## src/rtl/cache_valid_ctrl_pkg.sv

```systemverilog
// Shared cache geometry and encodings for the valid-table controller.
// The index width and depth are also used by the valid table and the tag RAM.
package cache_valid_ctrl_pkg;

    localparam int CACHE_IDX_W = 8;
    localparam int CACHE_DEPTH = 1 << CACHE_IDX_W;

    localparam int STATE_W = 2;
    localparam logic [STATE_W-1:0] ST_INIT  = 2'd0;
    localparam logic [STATE_W-1:0] ST_IDLE  = 2'd1;
    localparam logic [STATE_W-1:0] ST_FLUSH = 2'd2;

    // Which requester owns the shared table port in an IDLE cycle.
    typedef enum logic [1:0] {
        GNT_NONE,
        GNT_INV,
        GNT_FILL,
        GNT_LKUP
    } grant_e;

endpackage

```

## src/rtl/cache_valid_ctrl.sv

```systemverilog
// Valid-table sequencer/arbiter: sweeps the unreset table to 0 after reset and
// on flush, otherwise grants the single index port to inv > fill > lookup.
module cache_valid_ctrl
    import cache_valid_ctrl_pkg::*;
#(
    parameter int IDX_W = CACHE_IDX_W,
    parameter int DEPTH = 1 << IDX_W
) (
    input  logic             clk,
    input  logic             rst_n,

    input  logic             flush_req_i,
    output logic             flush_ack_o,

    input  logic             inv_vld_i,
    input  logic [IDX_W-1:0] inv_idx_i,
    output logic             inv_rdy_o,

    input  logic             fill_vld_i,
    input  logic [IDX_W-1:0] fill_idx_i,
    output logic             fill_rdy_o,

    input  logic             lkup_vld_i,
    input  logic [IDX_W-1:0] lkup_idx_i,
    output logic             lkup_rdy_o,

    output logic             hit_vld_o,
    output logic             hit_valid_o,

    output logic [IDX_W-1:0] tbl_idx_o,
    output logic             tbl_wr_en_o,
    output logic             tbl_wr_valid_o,
    input  logic             tbl_rd_valid_i,

    output logic             busy_o
);

    logic [STATE_W-1:0] state_q, state_d;
    logic [IDX_W-1:0]   cnt_q, cnt_d;
    logic               hit_vld_q, hit_vld_d;

    logic   idle;
    logic   cnt_last;
    grant_e grant;

    assign idle     = (state_q == ST_IDLE);
    assign cnt_last = (cnt_q == IDX_W'(DEPTH - 1));

    assign busy_o      = (state_q == ST_INIT) || (state_q == ST_FLUSH);
    assign flush_ack_o = (state_q == ST_FLUSH) && cnt_last;

    // A pending flush blocks every other requester for the cycle it is taken.
    assign inv_rdy_o  = idle && !flush_req_i;
    assign fill_rdy_o = idle && !flush_req_i && !inv_vld_i;
    assign lkup_rdy_o = idle && !flush_req_i && !inv_vld_i && !fill_vld_i;

    always_comb begin
        grant = GNT_NONE;
        if (inv_vld_i && inv_rdy_o) begin
            grant = GNT_INV;
        end else if (fill_vld_i && fill_rdy_o) begin
            grant = GNT_FILL;
        end else if (lkup_vld_i && lkup_rdy_o) begin
            grant = GNT_LKUP;
        end
    end

    always_comb begin
        // NOTE: every signal written here gets a default first, so no path infers a latch.
        state_d        = state_q;
        cnt_d          = cnt_q;
        hit_vld_d      = 1'b0;
        tbl_idx_o      = '0;
        tbl_wr_en_o    = 1'b0;
        tbl_wr_valid_o = 1'b0;

        case (state_q)
            ST_INIT, ST_FLUSH: begin
                tbl_wr_en_o = 1'b1;
                tbl_idx_o   = cnt_q;
                if (cnt_last) begin
                    cnt_d   = '0;
                    state_d = ST_IDLE;
                end else begin
                    cnt_d = cnt_q + IDX_W'(1);
                end
            end

            ST_IDLE: begin
                cnt_d = '0;
                if (flush_req_i) begin
                    state_d = ST_FLUSH;
                end
                case (grant)
                    GNT_INV: begin
                        tbl_idx_o   = inv_idx_i;
                        tbl_wr_en_o = 1'b1;
                    end
                    GNT_FILL: begin
                        tbl_idx_o      = fill_idx_i;
                        tbl_wr_en_o    = 1'b1;
                        tbl_wr_valid_o = 1'b1;
                    end
                    GNT_LKUP: begin
                        tbl_idx_o = lkup_idx_i;
                        hit_vld_d = 1'b1;
                    end
                    default: ;
                endcase
            end

            // Unreachable encoding: recover by resweeping from index 0.
            default: begin
                state_d = ST_INIT;
                cnt_d   = '0;
            end
        endcase
    end

    always_ff @(posedge clk or negedge rst_n) begin
        if (!rst_n) begin
            state_q   <= ST_INIT;
            cnt_q     <= '0;
            hit_vld_q <= 1'b0;
        end else begin
            // NOTE: non-blocking updates keep all flops sampling pre-edge values.
            state_q   <= state_d;
            cnt_q     <= cnt_d;
            hit_vld_q <= hit_vld_d;
        end
    end

    // The table read data is already registered; only the strobe needs a flop.
    assign hit_vld_o   = hit_vld_q;
    assign hit_valid_o = tbl_rd_valid_i;

endmodule

```

## config.mk

```make
export PLATFORM = ihp-sg13g2
export DESIGN_NAME = cache_valid_ctrl
export DESIGN_NICKNAME = d
export VERILOG_FILES = /design/src/rtl/cache_valid_ctrl_pkg.sv /design/src/rtl/cache_valid_ctrl.sv
export SDC_FILE = /design/constraint.sdc
export NUM_CORES = 1
export LEC_CHECK = 0
export BUFFER_PORTS_ARGS = -buffer_cell sg13g2_buf_4
export CORE_AREA = 18 18 81 84
export DETAILED_ROUTE_END_ITERATION = 10
export DIE_AREA = 0 0 99 102
export PLACE_DENSITY_LB_ADDON = 0.2
export SLEW_MARGIN = 20
export SYNTH_ARGS = -nofsm -noshare
export SYNTH_HDL_FRONTEND = slang
export SYNTH_SLANG_ARGS = --single-unit
```

## constraint.sdc

```tcl
create_clock -name clk -period 0.8 [get_ports clk]
set_input_delay 0.16 -clock clk [delete_from_list [all_inputs] [get_ports clk]]
set_output_delay 0.16 -clock clk [all_outputs]
set_load 0.02 [all_outputs]
```

==> out/qor.yml, run 1 <==
drt:
  drc: 0
  vias_per_cell: 5.35
  drtIter0Drc: 72
  vias: 1011
  dr.pass1.iters: 4
  wl_per_cell_um: 23.4
  drt_wl_total_mm: 4.43
  ant_nets: 0
finish:
  fillers: 224
  design_area_um2: 2520
  drive_above_1_share_pct: 38.1
  area_delta_synth_final_pct: 70.8
  multiInputGateArea_um2: 862
  diodes: 0
  utilization_pct: 62.9
  nets: 221
  fin_cells: 189
  seq_area_um2: 543
clock_tree:
  clkLatencyLatePin_ns: 0.17
  root_buffer: "buf_2"
  clock_path_buffers: 2
  cts.sinks: 11
  cts_inserted_buffers: 3
  h-tree-depth: 1
  clkTransAtPathRegs_ns: 0.07
  cts_tree: "done"
critical_path:
  start_kind: "register"
  cp.required_ns: 0.64
  cp_max_fo: 6
  arrival_ns: 0.98
  endpoint_kind: "output pin"
  criticalPathCategory: "reg2out"
sta:
  layout_min_cycle_time_ns: 1.14
  fin_tns_setup_ns: -4.89
  setup_viol: 21
  max_freq_ghz: 0.874
  finalClockSkew_ns: 0.00873
  rsz0062_at_grt: "yes"
  finalWorstSetupSlack_ns: -0.344
  slew_headroom_pct: 93.9
  tightest_slew_ns: 0.153
  fin_crit_sh_pct: 143
  timing_hold_violations_final: 0
  drv_fanout: 0
  holdWs_ns: 0.193
  slew_viol_final: 0
synth:
  synth-seq-cells: 11
  synth_area_um2: 1480
  synth.net_count: 138
  synth_comb_area_leader: "simple AND/OR/NAND/NOR gates"
  yosysSeqAreaShare_pct: 36.5
  synth_mux_area_share_pct: 0
  yosys.area_share.xor_xnor_pct: 3.94
  yosysUniqueCellTypes: 26
  synth_cells: 107
  yosys_warnings: 1
  synth_compound_area_share_pct: 18.4
  synth.avg_cell_area_um2: 13.8
  synth_simple_gate_area_share_pct: 33.8
run_status:
  failed_checks: "negative setup slack"
  run_status: "finished with violations"
floorplanning:
  start_util_pct: 36.8
  io_pins: 48
  die-area_um2: 10100
  design.core.area_um2: 4010
  rows: 17
  die_h_um: 102
  dieWidth_um: 99
  num_tap_cells: 0
global_routing:
  overflow: 0
  grt_max_degree: 9
  antenna_found_initial: 0
  grt_use_total_pct: 6.22
  grt_pass1_vias: 1043
  grt_pass1_wl_mm: 7.06
power_and_ir_drop:
  p_clk_share_pct: 18.2
  vdd_drop_max_mv: 10.1
  p_seq_share_pct: 66.8
  pwr_density_cell_nw_per_um2: 429
  power_report.internal_total_mw: 0.910
  netSwitchingPower_mw: 0.172
  swShare_pct: 15.9
  pwr-share-comb_pct: 14.9
  power_leakage_nw: 112
flow_run:
  maxCapViolCount: 0
placed_design:
  routabilityCongestion: 0.458
  portBuffers: 45
  dp_hpwl_mm: 3.65
  place_area_um2: 2350
  dpl.cell_count: 177
hold_path:
  min_path_type: "in2async"
[routing by layer]
layer,global-route usage [%],routed length [µm],up-vias
Metal1,-,-,548
Metal2,17.2,2660,439
Metal3,8.29,1620,24
Metal4,0.376,143,0
Metal5,0,0,-
[kinds of logic after synthesis]
kind of cell | count (synthesis)
flip-flops | 11
AO/OA/AOI/OAI | 25
AND/OR/NAND/NOR | 52
XOR/XNOR | 4
buffers and inverters | 15
[layout by cell type, fill, tap and decap left out, drive strengths merged]
cell type / netlist / layout
or2: 1 / 1
or3: 2 / 2
a221oi: 8 / 8
nand4: 1 / 1
buf: 8 / 89
nor2: 8 / 8
xnor2: 2 / 2
nor2b: 4 / 4
nand2: 13 / 13
a21oi: 3 / 3
a22oi: 1 / 1
nor3: 2 / 2
dfrbpq: 11 / 11
or4: 1 / 1
nand3: 2 / 2
inv: 7 / 8
nand2b: 9 / 9
o21ai: 13 / 13
nand3b: 8 / 8
xor2: 2 / 2
nor4: 1 / 1
[power groups by stage]
stage	sequential (mW)	combinational [mW]	clock [mW]
6_report	0.723	0.161	0.197
3_5_place_dp	0.737	0.159	0
2_1_floorplan	0.738	0.0500	0
3_3_place_gp	0.737	0.156	0
4_1_cts	0.722	0.159	0.208
5_1_grt	0.720	0.172	0.231
[worst max-delay path, stage by stage, from the launching register on]
cell	delay [ns]
dfrbpq_2	0.20
nor2b_2	0.12
buf_2	0.12
nand2b_2	0.10
buf_1	0.09
nor2_1	0.06
buf_4	0.12
[flip-flops by register name, summed over array words and instances (netlist names)]
| signal | flops |
|---|---|
| state_q | 2 |
| hit_vld_o | 1 |
| cnt_q | 8 |
[Yosys cell counts]
cell type,n,area share (%)
dfrbpq_1,11,37
xnor2_1,2,2.0
a21oi_1,3,1.8
or3_1,2,1.7
xor2_1,2,2.0
inv_1,7,2.6
buf_4,1,0.98
a22oi_1,1,0.74
buf_1,5,2.5
nand2b_2,1,0.98
or2_1,1,0.62
nor2_1,8,3.9
nand3_1,2,1.2
nand2_1,13,6.4
nor2b_2,2,1.7
nand2b_1,8,4.9
nor2b_1,2,1.2
nor3_2,1,1.1
buf_2,2,1.2
o21ai_1,13,8.0
a221oi_1,8,7.9
nand3b_1,8,6.9
or4_1,1,0.98
nor3_1,1,0.62
nand4_1,1,0.74
nor4_1,1,0.74
[final cells by class]
cell class / instances / area share, %
clock inverter: 1 / 0.216
clock buffer: 3 / 1.08
multi-input combinational: 81 / 34.2
inverter: 7 / 1.58
timing repair buffer: 86 / 41.4
sequential: 11 / 21.5
[repair_timing]
| action | 4_1_cts | 5_1_grt |
|---|---|---|
| hold buffers | 0 | 0 |
| pin swaps | 4 | 5 |
| gates resized for setup | 8 | 11 |
| setup endpoints to repair | 21 | 22 |
| setup buffers | 6 | 6 |
[path summary, 6_finish.rpt]
kind	startpoint	end	slack [ns]	cells past startpoint
worst min register to register	cnt_q[7]$_DFF_PN0_	cnt_q[7]$_DFF_PN0_	0.37	2
worst max register to register	state_q[0]$_DFFE_PN0P_	hit_vld_o$_DFF_PN0_	-0.18	7
min in group clk	lkup_vld_i	hit_vld_o$_DFF_PN0_	0.22	4
worst min-delay path	rst_n	cnt_q[5]$_DFF_PN0_	0.19	1
max in group asynchronous	rst_n	cnt_q[3]$_DFF_PN0_	0.39	2
worst max-delay path	state_q[0]$_DFFE_PN0P_	fill_rdy_o	-0.34	6
[metrics by stage]
step	setup WS [ns]	power (mW)
2_1_floorplan	-0.0553	0.788
3_3_place_gp	-0.131	0.893
3_5_place_dp	-0.162	0.896
4_1_cts	-0.324	1.09
5_1_grt	-0.418	1.12
6_report	-0.344	1.08
Note: power is estimated with default switching activity, not from simulation.
==> inputs of run 2 (changes only) <==
--- a/config.mk
+++ b/config.mk
@@ -7,6 +7,8 @@
 export LEC_CHECK = 0
 export BUFFER_PORTS_ARGS = -buffer_cell sg13g2_buf_4
 export CORE_AREA = 18 18 81 84
+export CTS_BUF_LIST = sg13g2_buf_8
+export CTS_CLUSTER_SIZE = 4
 export DETAILED_ROUTE_END_ITERATION = 10
 export DIE_AREA = 0 0 99 102
 export PLACE_DENSITY_LB_ADDON = 0.2
==> constraint.sdc (replaced) <==
create_clock -name clk -period 0.9 [get_ports clk]
set_input_delay 0.18 -clock clk [delete_from_list [all_inputs] [get_ports clk]]
set_output_delay 0.18 -clock clk [all_outputs]
set_load 0.02 [all_outputs]
==> run 2 against run 1 <==
The flow still finishes with violations (negative setup slack). Via count decreased by 2.5%. Sequential share of layout area increased by 0.39 points. Highest routed layer unchanged. Utilization decreased by 0.91 points. Clock skew decreased by 0.0084 ns. Register-to-register slack improved by 0.03 ns. Hold slack improved by 0.032 ns. Total power increased by 6.4%. Final cell count decreased by 4.2%. Sequential power decreased by 10%.
==> out/qor.yml, run 2 (same netlist as run 1, synthesis figures left out) <==
sta:
  rsz0062_at_grt: "yes"
  drv_fanout: 0  # unchanged
  fin_tns_setup_ns: -2.39  # +2.50 ns
  finalClockSkew_ns: 0.000357  # -0.00837 ns
  fin_crit_sh_pct: 123
  max_freq_ghz: 0.905
  timing_hold_violations_final: 0  # unchanged
  tightest_slew_ns: 0.166  # +0.0127 ns
  setup_viol: 17  # -19%
  slew_viol_final: 0  # unchanged
  finalWorstSetupSlack_ns: -0.205  # +0.139 ns
  layout_min_cycle_time_ns: 1.11
  slew_headroom_pct: 93.4  # -0.51 points
clock_tree:
  h-tree-depth: 1  # unchanged
  clock_path_buffers: 2  # unchanged
  cts_inserted_buffers: 3  # unchanged
  hold_buffers: 0  # unchanged
  cts.sinks: 11  # unchanged
  root_buffer: "buf_8"
  clkTransAtPathRegs_ns: 0.03  # -0.04 ns
  cts_tree: "done"
  clkLatencyLatePin_ns: 0.12  # -0.05 ns
critical_path:
  endpoint_kind: "output pin"
  cp_slowest_cell: "dfrbpq_1"
  start_kind: "register"
  criticalPathCategory: "reg2out"
  cp_max_fo: 7  # +1
  slowest_delay_ns: 0.19  # about the same
  arrival_ns: 0.93  # -0.05 ns
  cp.required_ns: 0.72  # +0.08 ns
  cp_cell_sequence: "nor2b_2 > buf_8 > nand2b_2 > o21ai_1 > buf_4"
finish:
  layout_commonest_cell: "buf_4"
  mostFrequentLayoutCells: "45 x buf_4, 22 x buf_1, 13 x o21ai_1"
  nets: 213  # -3.6%
  top_register: "cnt_q"
  fin_cells: 181  # -4.2%
  drive_above_1_share_pct: 39.2  # +1.1 points
  area_delta_synth_final_pct: 68.4
  largest_reg_flops: 8  # unchanged
  diodes: 0  # unchanged
run_status:
  failed_checks: "negative setup slack"
  run_status: "finished with violations"
drt:
  dr.pass1.iters: 4  # unchanged
  drc: 0  # unchanged
  drtIter0Drc: 48  # -33%
  ant_nets: 0  # unchanged
  wl_per_cell_um: 23.3  # -0.37%
  vias_per_cell: 5.45  # +1.8%
  drt_wl_total_mm: 4.22  # -4.6%
  vias: 986  # -2.5%
global_routing:
  use_metal2_pct: 17.3  # +0.094 points
  metal4_usage_pct: 0.141  # -0.24 points
  top_usage_layer: "Metal2"
  overflow: 0  # unchanged
  grt_pass1_vias: 1020  # -2.2%
  grt_pass1_wl_mm: 6.78  # -4.1%
  grt_use_total_pct: 6.17  # -0.042 points
  antenna_found_initial: 0  # unchanged
  grt_max_degree: 9  # unchanged
  metal3_usage_pct: 8.25  # -0.037 points
power_and_ir_drop:
  pwr_density_cell_nw_per_um2: 464  # +8.0%
  p_seq_share_pct: 56.5  # -10 points
  power_report.internal_total_mw: 0.991  # +8.9%
  p_clk_share_pct: 31.8  # +14 points
  swShare_pct: 13.9  # -1.9 points
  vdd_drop_max_mv: 3.36  # -67%
  netSwitchingPower_mw: 0.161  # -6.6%
  power_leakage_nw: 117  # +4.1%
  pwr-share-comb_pct: 11.8  # -3.1 points
floorplanning:
  start_util_pct: 36.8  # unchanged
  design.core.area_um2: 4010  # unchanged
  die_h_um: 102  # unchanged
  io_pins: 48  # unchanged
  num_tap_cells: 0  # unchanged
  rows: 17  # unchanged
  die-area_um2: 10100  # unchanged
  dieWidth_um: 99  # unchanged
placed_design:
  portBuffers: 45  # unchanged
  dpl.cell_count: 169  # -4.5%
  routabilityCongestion: 0.483  # +5.4%
  dp_hpwl_mm: 3.44  # -5.8%
flow_run:
  maxCapViolCount: 0  # unchanged
hold_path:
  min_path_type: "in2reg"
run 2: changes by cell type in the layout (fill, tap and decap cells not counted), sizes merged:
cell,change
buf,-8
run 2: area by class of cell:
class / count / area, µm²
Inverter: 7 / 39.9
Multi-Input combinational cell: 81 / 853
Clock buffer: 3 / 70.8
Sequential cell: 11 / 544
Timing Repair Buffer: 78 / 971
Fill cell: 221 / 1530
Clock inverter: 1 / 5.44
run 2: per-layer routing:
layer   part of all wire, %  wire (µm)
Metal2                   61       2570
Metal3                   37       1580
Metal4                  1.7         73
Metal5                    0          0
run 2: worst paths after layout:
check                                        from                     end  slack, ns  depth (start not counted)
min                                     inv_vld_i     hit_vld_o$_DFF_PN0_       0.23                          2
max                        state_q[0]$_DFFE_PN0P_             tbl_wr_en_o      -0.21                          5
min reg2reg                state_q[1]$_DFFE_PN0P_  state_q[1]$_DFFE_PN0P_       0.36                          2
max in group asynchronous                   rst_n      cnt_q[0]$_DFF_PN0_       0.47                          2
max reg2reg                state_q[0]$_DFFE_PN0P_  state_q[0]$_DFFE_PN0P_      -0.15                          9
min in group asynchronous                   rst_n  state_q[0]$_DFFE_PN0P_       0.24                          1
run 2: critical path: cells and delay by family (launching register included):
family / cells / cell delay (ns)
and+or+nand+nor: 2 / 0.25
AOI/OAI and AO/OA: 1 / 0.13
DFF: 1 / 0.19
buffers and inverters: 2 / 0.23
run 2: repair_timing:
action | in CTS | in global routing
gates resized for setup | 0 | 17
setup endpoints to repair | 14 | 20
setup buffers | 10 | 4
pin swaps | 4 | 5
run 2: through the flow:
step | hold WS, ns | total power, mW | util (%) | area, µm² | worst slack (ns)
6_report | 0.226 | 1.15 | 61.9 | 2480 | -0.205
5_1_grt | 0.233 | 1.19 | 61.9 | 2480 | -0.254
4_1_cts | 0.228 | 1.16 | 60.3 | 2420 | -0.155
3_5_place_dp | 0.335 | 0.790 | 56.6 | 2270 | -0.0777
3_3_place_gp | 0.335 | 0.788 | 56.6 | 2270 | -0.0675
2_1_floorplan | 0.269 | 0.700 | - | 1480 | 0.00423
run 2: power groups by stage:
stage / Sequential [mW] / Combinational, mW / Clock [mW]
after floorplan: 0.655 / 0.0445 / 0
final: 0.650 / 0.135 / 0.366
after detailed placement: 0.655 / 0.135 / 0
after global placement: 0.655 / 0.133 / 0
after CTS: 0.650 / 0.135 / 0.373
after global routing: 0.650 / 0.148 / 0.391
